[config.mk]
export PLATFORM = asap7
export DESIGN_NAME = easyaxi_rd_slv_flat
export DESIGN_NICKNAME = d
export VERILOG_FILES = /design/src/rtl/easyaxi_rd_slv_if.sv /design/src/rtl/easyaxi_rd_slv.sv /design/src/flat_wrapper.sv
export SDC_FILE = /design/constraint.sdc
export NUM_CORES = 1
export LEC_CHECK = 0
export ABC_AREA = 0
export BUFFER_PORTS_ARGS = -buffer_cell BUFx2_ASAP7_75t_R
export CAP_MARGIN = 10
export CORE_MARGIN = 0.5
export CORE_UTILIZATION = 25
export CORNER = TC
export CTS_BUF_LIST = BUFx4_ASAP7_75t_R BUFx8_ASAP7_75t_R BUFx16f_ASAP7_75t_R
export CTS_CLUSTER_SIZE = 30
export DETAILED_ROUTE_END_ITERATION = 12
export SLEW_MARGIN = 20
export SYNTH_ARGS = -nofsm -noshare
export SYNTH_HDL_FRONTEND = slang
export SYNTH_SLANG_ARGS = --single-unit
[constraint.sdc]
# times in ps, capacitances in fF
create_clock -name clk -period 500 [get_ports clk]
set_clock_uncertainty 15 [all_clocks]
set_input_delay 25 -clock clk [delete_from_list [all_inputs] [get_ports clk]]
set_output_delay 25 -clock clk [all_outputs]
set_load 1 [all_outputs]
[src/rtl/easyaxi_rd_slv_if.sv]
// AR/R channel bundle between an EasyAXI read master and the read responder.
interface easyaxi_rd_slv_if #(
    parameter int AXI_ADDR_WIDTH = 32,
    parameter int AXI_DATA_WIDTH = 32,
    parameter int AXI_ID_WIDTH   = 4,
    parameter int AXI_LEN_WIDTH  = 8
);
    logic                      arvalid;
    logic                      arready;
    logic [AXI_ADDR_WIDTH-1:0] araddr;
    logic [AXI_ID_WIDTH-1:0]   arid;
    logic [AXI_LEN_WIDTH-1:0]  arlen;
    logic                      rvalid;
    logic                      rready;
    logic [AXI_DATA_WIDTH-1:0] rdata;
    logic [AXI_ID_WIDTH-1:0]   rid;
    logic [1:0]                rresp;
    logic                      rlast;

    modport master (
        output arvalid, araddr, arid, arlen, rready,
        input  arready, rvalid, rdata, rid, rresp, rlast
    );

    modport slave (
        input  arvalid, araddr, arid, arlen, rready,
        output arready, rvalid, rdata, rid, rresp, rlast
    );
endinterface

[src/rtl/easyaxi_rd_slv.sv]
// Single-outstanding AXI read responder; first beat RD_LAT+1 cycles after AR, then one beat per cycle.
// R payload holds under rready backpressure; arready only in IDLE with enable set.
module easyaxi_rd_slv #(
    parameter int AXI_ADDR_WIDTH = 32,
    parameter int AXI_DATA_WIDTH = 32,
    parameter int AXI_ID_WIDTH   = 4,
    parameter int AXI_LEN_WIDTH  = 8,
    parameter int RD_LAT         = 2
) (
    input  logic             clk,
    input  logic             rst,
    input  logic             enable,
    easyaxi_rd_slv_if.slave  axi_slv
);
    localparam int BEAT_BYTES = AXI_DATA_WIDTH / 8;
    localparam int ADDR_LSB   = $clog2(BEAT_BYTES);
    localparam logic [3:0] LAT_LAST = (RD_LAT == 0) ? 4'd0 : 4'(RD_LAT - 1);

    typedef enum logic [1:0] {
        ST_IDLE,
        ST_WAIT,
        ST_DATA
    } state_t;

    state_t                    state_q;
    state_t                    state_d;
    logic [3:0]                lat_q;
    logic [AXI_LEN_WIDTH-1:0]  beat_q;
    logic [AXI_LEN_WIDTH-1:0]  len_q;
    logic [AXI_ADDR_WIDTH-1:0] addr_q;
    logic [AXI_ID_WIDTH-1:0]   id_q;
    logic                      err_q;
    logic                      ar_unaligned;
    logic                      ar_hs;
    logic                      r_hs;
    logic                      last_beat;
    logic                      arready_w;
    logic                      rvalid_w;

    generate
        if (ADDR_LSB == 0) begin : g_byte_bus
            assign ar_unaligned = 1'b0;
        end else begin : g_word_bus
            assign ar_unaligned = |axi_slv.araddr[ADDR_LSB-1:0];
        end
    endgenerate

    assign last_beat = (beat_q == len_q);

    always_ff @(posedge clk or posedge rst) begin
        if (rst) begin
            state_q <= ST_IDLE;
        end else begin
            state_q <= state_d;
        end
    end

    always_comb begin
        state_d   = state_q;
        arready_w = 1'b0;
        rvalid_w  = 1'b0;
        ar_hs     = 1'b0;
        r_hs      = 1'b0;
        case (state_q)
            ST_IDLE: begin
                // rst term keeps arready at its reset value while reset is held
                arready_w = enable & ~rst;
                if (axi_slv.arvalid & arready_w) begin
                    ar_hs   = 1'b1;
                    state_d = (RD_LAT == 0) ? ST_DATA : ST_WAIT;
                end
            end
            ST_WAIT: begin
                if (lat_q == LAT_LAST) begin
                    state_d = ST_DATA;
                end
            end
            ST_DATA: begin
                rvalid_w = 1'b1;
                if (axi_slv.rready) begin
                    r_hs = 1'b1;
                    if (last_beat) begin
                        state_d = ST_IDLE;
                    end
                end
            end
            default: state_d = ST_IDLE;
        endcase
    end

    always_ff @(posedge clk or posedge rst) begin
        if (rst) begin
            lat_q  <= '0;
            beat_q <= '0;
            len_q  <= '0;
            addr_q <= '0;
            id_q   <= '0;
            err_q  <= 1'b0;
        end else if (ar_hs) begin
            lat_q  <= '0;
            beat_q <= '0;
            len_q  <= axi_slv.arlen;
            addr_q <= axi_slv.araddr;
            id_q   <= axi_slv.arid;
            err_q  <= ar_unaligned;
        end else if (state_q == ST_WAIT) begin
            lat_q <= lat_q + 4'd1;
        end else if (r_hs && !last_beat) begin
            // address is never realigned, so an unaligned start stays unaligned
            beat_q <= beat_q + 1'b1;
            addr_q <= addr_q + AXI_ADDR_WIDTH'(BEAT_BYTES);
        end
    end

    assign axi_slv.arready = arready_w;
    assign axi_slv.rvalid  = rvalid_w;
    assign axi_slv.rdata   = AXI_DATA_WIDTH'(addr_q);
    assign axi_slv.rid     = id_q;
    assign axi_slv.rresp   = err_q ? 2'b10 : 2'b00;
    assign axi_slv.rlast   = rvalid_w & last_beat;
endmodule
[src/flat_wrapper.sv]
// flat-port wrapper written by rule: the top's interface ports become plain ports
module easyaxi_rd_slv_flat 
#(
    parameter int AXI_ADDR_WIDTH = 32,
    parameter int AXI_DATA_WIDTH = 32,
    parameter int AXI_ID_WIDTH   = 4,
    parameter int AXI_LEN_WIDTH  = 8,
    parameter int RD_LAT         = 2
)
  (clk, rst, enable, axi_slv_arvalid, axi_slv_araddr, axi_slv_arid, axi_slv_arlen, axi_slv_rready, axi_slv_arready, axi_slv_rvalid, axi_slv_rdata, axi_slv_rid, axi_slv_rresp, axi_slv_rlast);
  easyaxi_rd_slv_if #(.AXI_ADDR_WIDTH(AXI_ADDR_WIDTH), .AXI_DATA_WIDTH(AXI_DATA_WIDTH), .AXI_ID_WIDTH(AXI_ID_WIDTH), .AXI_LEN_WIDTH(AXI_LEN_WIDTH)) axi_slv_i ();
  input  logic clk;
  input  logic rst;
  input  logic enable;
  input wire logic [$bits(axi_slv_i.arvalid)-1:0] axi_slv_arvalid;
  input wire logic [$bits(axi_slv_i.araddr)-1:0] axi_slv_araddr;
  input wire logic [$bits(axi_slv_i.arid)-1:0] axi_slv_arid;
  input wire logic [$bits(axi_slv_i.arlen)-1:0] axi_slv_arlen;
  input wire logic [$bits(axi_slv_i.rready)-1:0] axi_slv_rready;
  output wire logic [$bits(axi_slv_i.arready)-1:0] axi_slv_arready;
  output wire logic [$bits(axi_slv_i.rvalid)-1:0] axi_slv_rvalid;
  output wire logic [$bits(axi_slv_i.rdata)-1:0] axi_slv_rdata;
  output wire logic [$bits(axi_slv_i.rid)-1:0] axi_slv_rid;
  output wire logic [$bits(axi_slv_i.rresp)-1:0] axi_slv_rresp;
  output wire logic [$bits(axi_slv_i.rlast)-1:0] axi_slv_rlast;
  assign axi_slv_i.arvalid = axi_slv_arvalid;
  assign axi_slv_i.araddr = axi_slv_araddr;
  assign axi_slv_i.arid = axi_slv_arid;
  assign axi_slv_i.arlen = axi_slv_arlen;
  assign axi_slv_i.rready = axi_slv_rready;
  assign axi_slv_arready = axi_slv_i.arready;
  assign axi_slv_rvalid = axi_slv_i.rvalid;
  assign axi_slv_rdata = axi_slv_i.rdata;
  assign axi_slv_rid = axi_slv_i.rid;
  assign axi_slv_rresp = axi_slv_i.rresp;
  assign axi_slv_rlast = axi_slv_i.rlast;
  easyaxi_rd_slv #(.AXI_ADDR_WIDTH(AXI_ADDR_WIDTH), .AXI_DATA_WIDTH(AXI_DATA_WIDTH), .AXI_ID_WIDTH(AXI_ID_WIDTH), .AXI_LEN_WIDTH(AXI_LEN_WIDTH), .RD_LAT(RD_LAT)) u_core (.clk(clk), .rst(rst), .enable(enable), .axi_slv(axi_slv_i));
endmodule
-- Word level (Yosys, flattened, before mapping)
Cells that the tools add are included.
- muxes and demuxes: 20
- add/subtract/negate cells: 3
- bitwise gates (word level): 4
- reduce and logical (&&, ||, !) cells: 8
- equality and inequality tests: 9
- operator list (kind ; number):
    two-way mux 32 bit ; 3
    adder 32 x 3 -> 32 bit, second input constant ; 1
    two-way mux 8 bit ; 3
    two-way mux 2 bit ; 5
    adder 8 x 1 -> 8 bit, second input constant ; 1
    == test 8 bit ; 1
    two-way mux 4 bit ; 2
    != test 2 x 1 -> 1 bit, second input constant ; 4
    two-way mux 1 bit ; 6
    one-hot mux 2 bit (3 select lines) ; 1
    adder 4 x 1 -> 4 bit, second input constant ; 1
    == test 4 x 1 -> 1 bit, second input constant ; 1
    AND reduction 4 bit ; 1
    nonzero test 2 bit ; 2
    bitwise AND 1 bit ; 3
    == test 2 x 1 -> 1 bit, second input constant ; 1
    == test 2 bit, second input constant ; 1
    logical NOT 2 bit ; 1
    != test 2 bit, second input constant ; 1
    AND reduction 2 bit ; 1
    OR reduction 2 bit ; 1
    logical AND 1 bit ; 1
    logical NOT 1 bit ; 1
    inverter 1 bit ; 1
- output and inout port bits: 41
- word-level logic and storage cells: 51
- input bits: 49
- register bits: 59

-- Logic depth before layout (Yosys ltp)
Gate-level depths: netlist (run 1).
- depth after elaboration: 7
- gate-level depth with buffers: 8
- depth with buffers taken out: 5

-- Least setup slack after synthesis (run 1)
OpenSTA, ideal clock, no wires.
- path type: in2reg
- start: input port rst
- end: register u_core.addr_q[22] (netlist: u_core.axi_slv.rdata[22])
- arrival: 384.8 ps
- stages on the path: 6
- slack: 81.2 ps
- data required time: 466.0 ps
- path buffers: 2
- path through: INVx1 AND4x1 BUFx2 BUFx2 AND3x1 AO31x2
- cells in the longest elaborated chain, start to end: 7
- elaborated cells on any way between the ends: 9
- classes of those cells: eq/ne (1); mux (3); bitwise (3); reduce/logical (2)
- RTL lines (element ; line ; text):
    start, declared ; flat_wrapper.sv:13 ; input logic rst;
    inverter 1 bit (*) ; easyaxi_rd_slv.sv:67 ; arready_w = enable & ~rst;
    bitwise AND 1 bit (*) ; easyaxi_rd_slv.sv:67 ;
    bitwise AND 1 bit (*) ; easyaxi_rd_slv.sv:68 ; if (axi_slv.arvalid & arready_w) begin
    two-way mux 1 bit (*) ; easyaxi_rd_slv.sv:68 ;
    two-way mux 1 bit (*) ; easyaxi_rd_slv.sv:64 ; case (state_q)
    != test 2 x 1 -> 1 bit (no line) or nonzero test 2 bit (tied branches) ; - ;
    AND reduction 2 bit (no line) ; - ;
    end signal, assigned ; easyaxi_rd_slv.sv:103 ; addr_q <= axi_slv.araddr;
    end signal, assigned ; easyaxi_rd_slv.sv:111 ; addr_q <= addr_q + AXI_ADDR_WIDTH'(BEAT_BYTES);
    end, declared ; easyaxi_rd_slv.sv:30 ; logic [AXI_ADDR_WIDTH-1:0] addr_q;
Mark *: on every way between the ends. The rest lies on a longest branch, timed or not.
A chain may end at the register's enable or synchronous reset.

-- Worst setup path in the final report (run 1)
- start: register u_core.beat_q[0]
- end: register u_core.beat_q[6]
- cells in the longest elaborated chain, start to end: 5
- elaborated cells on any way between the ends: 9
- classes of those cells: add/sub (1); eq/ne (1); mux (3); reduce/logical (4)
- RTL lines (element ; line ; text):
    start, declared ; easyaxi_rd_slv.sv:28 ; logic [AXI_LEN_WIDTH-1:0] beat_q;
    start signal, assigned ; easyaxi_rd_slv.sv:110 ; beat_q <= beat_q + 1'b1;
    branches (longest 5 deep; another with adder 8 x 1 -> 8 bit) ; - ;
Several ways; the timed one is not identified. The select of a mux whose other input is x is not followed.

==> results of run 1 <==
## cells by family (layout without fill, tap and decap cells)
| logic type | count (synthesis) | after routing |
|---|---|---|
| other cells | 2 | 60 |
| simple gates | 140 | 140 |
| buf+inv | 77 | 262 |
| compound gates | 95 | 95 |
| flops | 59 | 59 |
| xor+xnor | 22 | 22 |
## sequential cells by signal, indices dropped and copies added (netlist names)
register	count
u_core.axi_slv.rdata	32
u_core.axi_slv.rid	4
u_core.beat_q	8
u_core.err_q	1
u_core.lat_q	4
u_core.len_q	8
u_core.state_q	2
## area by class of cell
type	count	share of cell area
Clock inverter	7	0.00852
Tie cell	60	0.0349
Clock buffer	9	0.0122
Multi-Input combinational cell	257	0.386
Tap cell	110	0.0426
Inverter	52	0.0304
Sequential cell	59	0.297
Timing Repair Buffer	194	0.189
## worst max-delay path, delay by kind of cell, from the launching register on
kind | cells | cell delay, ps
flops | 1 | 86
xor+xnor | 1 | 39
compound gates | 1 | 78
simple gates | 3 | 130
## per-layer routing
layer	share of wire	up-vias	track usage	wire length, um
M1	-	1801	-	-
M2	0.39	2627	0.161	554
M3	0.49	294	0.145	693
M4	0.094	49	0.0246	133
M5	0.020	0	0.0108	28
M6	0	0	0	0
M7	0	-	0	0
## worst max path at each step
| stage | start | to | slack (ps) | cells after the start |
|---|---|---|---|---|
| after global placement | u_core.beat_q[0] | u_core.beat_q[6] | 141 | 5 |
| final | u_core.beat_q[0] | u_core.beat_q[6] | 131 | 5 |
| after floorplan | rst | u_core.axi_slv.rdata[22] | 81 | 6 |
| after CTS | u_core.beat_q[0] | u_core.beat_q[6] | 133 | 5 |
| after detailed placement | u_core.beat_q[0] | u_core.beat_q[6] | 133 | 5 |
| after global routing | u_core.beat_q[0] | u_core.beat_q[6] | 122 | 5 |
## cell usage after synthesis
| cell type | count |
|---|---|
| OR2x2 | 11 |
| BUFx3 | 3 |
| TIELOx1 | 1 |
| OR4x2 | 3 |
| AO221x1 | 5 |
| NOR2x1 | 14 |
| AO211x2 | 2 |
| OAI21x1 | 8 |
| OR2x4 | 1 |
| OR5x1 | 8 |
| OA211x2 | 10 |
| AOI211x1 | 5 |
| OAI22x1 | 3 |
| BUFx6f | 1 |
| AOI22x1 | 1 |
| OA21x2 | 14 |
| AND3x1 | 26 |
| XOR2x2 | 9 |
| AND4x1 | 6 |
| OR4x1 | 14 |
| AO33x2 | 1 |
| AND5x1 | 2 |
| NAND2x1 | 20 |
| AOI221x1 | 1 |
| AO21x2 | 1 |
| AO21x1 | 22 |
| XNOR2x2 | 12 |
| TIEHIx1 | 1 |
| AND2x2 | 12 |
| NOR3x1 | 2 |
| AOI21x1 | 6 |
| AO31x2 | 11 |
| DFFASRHQNx1 | 59 |
| BUFx2 | 21 |
| OR3x1 | 21 |
| AO32x1 | 5 |
| XNOR2x1 | 1 |
| INVx1 | 52 |
## where the power goes
group          switching, mW  internal, mW  leakage (nW)
clock network         0.0615        0.0395          1.84
registers             0.0830         0.232          10.2
logic                  0.169         0.224          38.8
total                  0.313         0.495          50.9
## metrics by stage
stage,area [um^2],setup WS (ps),hold slack (ps),utilization,total power [mW]
2_1_floorplan,58.2,81.2,13.4,-,0.598
3_3_place_gp,66.3,141,33.4,0.301,0.679
3_5_place_dp,66.3,133,33.3,0.301,0.685
4_1_cts,75.1,133,0.0526,0.340,0.810
5_1_grt,75.3,122,1.50,0.341,0.841
6_report,75.3,131,1.17,0.341,0.809
==> results.json, run 1 <==
{
  "status": "finished clean",
  "postCtsHoldBufs": 99,
  "tns_ps": 0,
  "synth_adder_area_share": 0,
  "rsz0062_at_grt": "no",
  "critPathKind": "flop to flop",
  "r2r_cells": 5,
  "grt_pass1_vias": 4545,
  "drt-pass1-iter-count": 4,
  "cp_max_fo": 26,
  "worstReg2RegEnd": "u_core.beat_q[6]",
  "ioPinCount": 90,
  "path_cells": "XNOR2x2 -> AND4x1 -> AO21x2 -> OR5x1 -> AND3x1",
  "cp-end-kind": "flop",
  "drv_cap": 0,
  "synth.area.top_cells": "DFFASRHQNx1 40%, AO31x2 4.6%, AND3x1 4.1%",
  "post_cts_resized": 0,
  "synth-xor-area-share": 0.0636,
  "cp_data_required_time_ps": 532,
  "finalSetupViolations": 0,
  "multi_input_area_um2": 29.0,
  "grt_pass1_wl_um": 2240,
  "slew_viol_final": 0,
  "coreArea_um2": 221,
  "synth-seq-cells": 59,
  "peakVddDrop_mv": 2.11,
  "yosysWarnings": 1,
  "cp-start-kind": "flop",
  "ys_types": 38,
  "dp.final_hpwl_um": 1020,
  "post-place-cells": 630,
  "start_util": 0.253,
  "grt_max_degree": 60,
  "cts_setup_buffers": 0,
  "maxSlewHeadroom": 0.425,
  "cellLeakagePower_nw": 50.9,
  "synth_comb_area_leader": "simple AND/OR/NAND/NOR gates",
  "cts_buffer_depth": 2,
  "worst_pin_slew_ps": 184,
  "finalNonFillerCells": 748,
  "drive_gt1_frac": 0.467,
  "grt_overflow": 0,
  "rrSetupSlack_ps": 131,
  "row_count": 55,
  "routed_wl_um": 1410,
  "syn_area_per_cell_um2": 0.141,
  "die_x_um": 15.9,
  "synth_top_area_share": 0.401,
  "synth-seq-area-share": 0.401,
  "h-tree-depth": 3,
  "wl_per_cell_um": 1.88,
  "final_cell_mix": "190 x BUFx2, 59 x DFFASRHQNx1, 59 x TIEHIx1",
  "cts_tree": "done",
  "max_stage_delay_ps": 86,
  "final_hold_viol_count": 0,
  "synthCells": 395,
  "cts_root_buffer": "BUFx4",
  "fin_nets": 682,
  "min_period_over_period": 0.738,
  "final_common_cell": "BUFx2",
  "mappedNetlistArea_um2": 55.7,
  "io_buffers": 88,
  "synth_compound_area_frac": 0.223,
  "track_usage": 0.0703,
  "clock_latency_ps": 65,
  "powerDensity_nw_per_um2": 10700,
  "diodes": 0,
  "gp_congestion": 0.596,
  "drt-initial-drc-count": 149,
  "rr_startpoint": "u_core.beat_q[0]",
  "die-area_um2": 254,
  "numCtsBuffers": 9,
  "post-route-drc-count": 0,
  "viasPerCell": 6.38,
  "fillers": 1069,
  "cts_sinks": 59,
  "min_period_ps": 369,
  "regArea_um2": 22.4,
  "die_h_um": 15.9,
  "arrival_ps": 401,
  "syn_to_final_growth_pct": 35.1,
  "clk_pin_slew_ps": 23,
  "yosys.area.top_type": "DFFASRHQNx1",
  "synthSimpleGateAreaFrac": 0.235,
  "final_antenna_net_count": 0,
  "max_freq_mhz": 2710,
  "cp_slowest_cell": "DFFASRHQNx1",
  "via_count": 4771,
  "hold_class": "input pin to async pin"
}
Power figures use the tool's default switching activity.
==> inputs of run 2 (changes only) <==
==> constraint.sdc (replaced) <==
# times in ps, capacitances in fF
create_clock -name clk -period 375 [get_ports clk]
set_clock_uncertainty 15 [all_clocks]
set_input_delay 18.75 -clock clk [delete_from_list [all_inputs] [get_ports clk]]
set_output_delay 18.75 -clock clk [all_outputs]
set_load 1 [all_outputs]
==> run 2 against run 1 <==
Net effect: design area grew 2.6%; clock power grew 36%; cell count grew 3.2%; highest routed layer unchanged; critical endpoint is now u_core.axi_slv.rdata[24].
==> results.json, run 2 (same netlist as run 1, synthesis figures left out) <==
{
  "m2Wirelength_um": 581,
  "viasPerCell": 6.40,
  "cp_max_fo": 23,
  "rrSetupSlack_ps": 14,
  "grt_pass1_wl_um": 2320,
  "min_delay_path_depth": 3,
  "max_freq_mhz": 2770,
  "row_count": 55,
  "coreArea_um2": 221,
  "grt_overflow": 0,
  "wl_per_cell_um": 1.92,
  "tns_ps": 0,
  "via_count": 4944,
  "largest_register_ffs": 32,
  "hold_class": "input pin to flop",
  "critPathKind": "flop to flop",
  "min_from": "axi_slv_arvalid",
  "postCtsHoldBufs": 117,
  "peakVddDrop_mv": 2.93,
  "final_cell_mix": "206 x BUFx2, 59 x DFFASRHQNx1, 59 x TIEHIx1",
  "min_period_ps": 361,
  "worst_pin_slew_ps": 188,
  "grt_pass1_vias": 4715,
  "gp_congestion": 0.546,
  "cp_data_required_time_ps": 408,
  "cts_setup_buffers": 0,
  "slew_viol_final": 0,
  "maxSlewHeadroom": 0.413,
  "placed_cell_area_um2": 67.1,
  "power_mw": 1.10,
  "start_util": 0.253,
  "fillers": 1104,
  "fin_nets": 706,
  "finalSetupViolations": 0,
  "drive_gt1_frac": 0.486,
  "cts_tree": "done",
  "die-area_um2": 254,
  "drt-pass1-iter-count": 4,
  "h-tree-depth": 3,
  "final_area_um2": 77.2,
  "dp.final_hpwl_um": 1050,
  "diodes": 0,
  "routed_wl_um": 1480,
  "m4_length_um": 155,
  "cp-end-kind": "flop",
  "die_x_um": 15.9,
  "drv_cap": 0,
  "min_period_over_period": 0.963,
  "cts_root_buffer": "BUFx4",
  "drt-initial-drc-count": 126,
  "routed-wl-m3_um": 712,
  "rsz0062_at_grt": "no",
  "clk_pin_slew_ps": 24,
  "final_hold_viol_count": 0,
  "track_usage": 0.0726,
  "post_cts_resized": 0,
  "cp-start-kind": "flop",
  "finalNonFillerCells": 772,
  "hold_end": "u_core.axi_slv.rdata[2]",
  "cellLeakagePower_nw": 54.1,
  "status": "finished clean",
  "io_buffers": 88,
  "ioPinCount": 90,
  "die_h_um": 15.9,
  "numCtsBuffers": 9,
  "post-route-drc-count": 0,
  "worstReg2RegEnd": "u_core.axi_slv.rdata[24]",
  "arrival_ps": 394,
  "powerDensity_nw_per_um2": 14300,
  "final_common_cell": "BUFx2",
  "final_antenna_net_count": 0,
  "r2r_cells": 6,
  "clock_latency_ps": 64,
  "grt_max_degree": 60,
  "post-place-cells": 638,
  "cts_buffer_depth": 2,
  "rr_startpoint": "u_core.beat_q[4]",
  "syn_to_final_growth_pct": 38.6,
  "cts_sinks": 59
}
## run 2: worst max path at each step
stage	from	end	slack, ps	cells after the start
floorplan	u_core.axi_slv.rdata[2]	u_core.axi_slv.rdata[26]	42	6
detailed placement	u_core.beat_q[4]	u_core.axi_slv.rdata[24]	38	5
global route	u_core.beat_q[4]	u_core.axi_slv.rdata[24]	7	6
global placement	u_core.beat_q[0]	u_core.axi_slv.rdata[3]	41	5
finish	u_core.beat_q[4]	u_core.axi_slv.rdata[24]	14	6
CTS	u_core.beat_q[0]	u_core.axi_slv.rdata[24]	17	6
## run 2: metal layers
| metal | part of all wire | vias to the layer above | track usage |
|---|---|---|---|
| M1 | - | 1849 | - |
| M2 | 0.39 | 2706 | 0.172 |
| M3 | 0.48 | 338 | 0.146 |
| M4 | 0.10 | 51 | 0.0197 |
| M5 | 0.022 | 0 | 0.0159 |
| M6 | 0 | 0 | 0 |
| M7 | 0 | - | 0 |
## run 2: cell type report
class	instances	area (um^2)	area share
clock buffers	9	0.919	0.0119
tie cells	60	2.62	0.0340
repair buffers	218	16.1	0.209
clock inverters	7	0.642	0.00831
well taps	110	3.21	0.0415
flip-flops and latches	59	22.4	0.290
inverters	52	2.29	0.0296
multi-input cells	257	29.0	0.376
## run 2: report_power, final
group / internal, mW / leakage [nW] / switching (mW)
clock: 0.0530 / 1.84 / 0.0844
combinational: 0.317 / 42.0 / 0.232
sequential: 0.309 / 10.2 / 0.110
## run 2: through the flow
stage	worst slack (ps)	utilization	hold slack (ps)
after floorplan	42.2	-	7.17
after global placement	40.9	0.304	26.5
after detailed placement	37.5	0.304	26.4
after CTS	17.2	0.350	0.647
after global routing	6.56	0.350	0.821
final	13.7	0.350	3.00
## run 2: worst max-delay path, stage by stage, from the launching register on
cell and delay, ps:
DFFASRHQNx1 88, XOR2x2 46, OR4x1 29, OA21x2 72, AND5x1 52, AO221x1 21, BUFx2 18
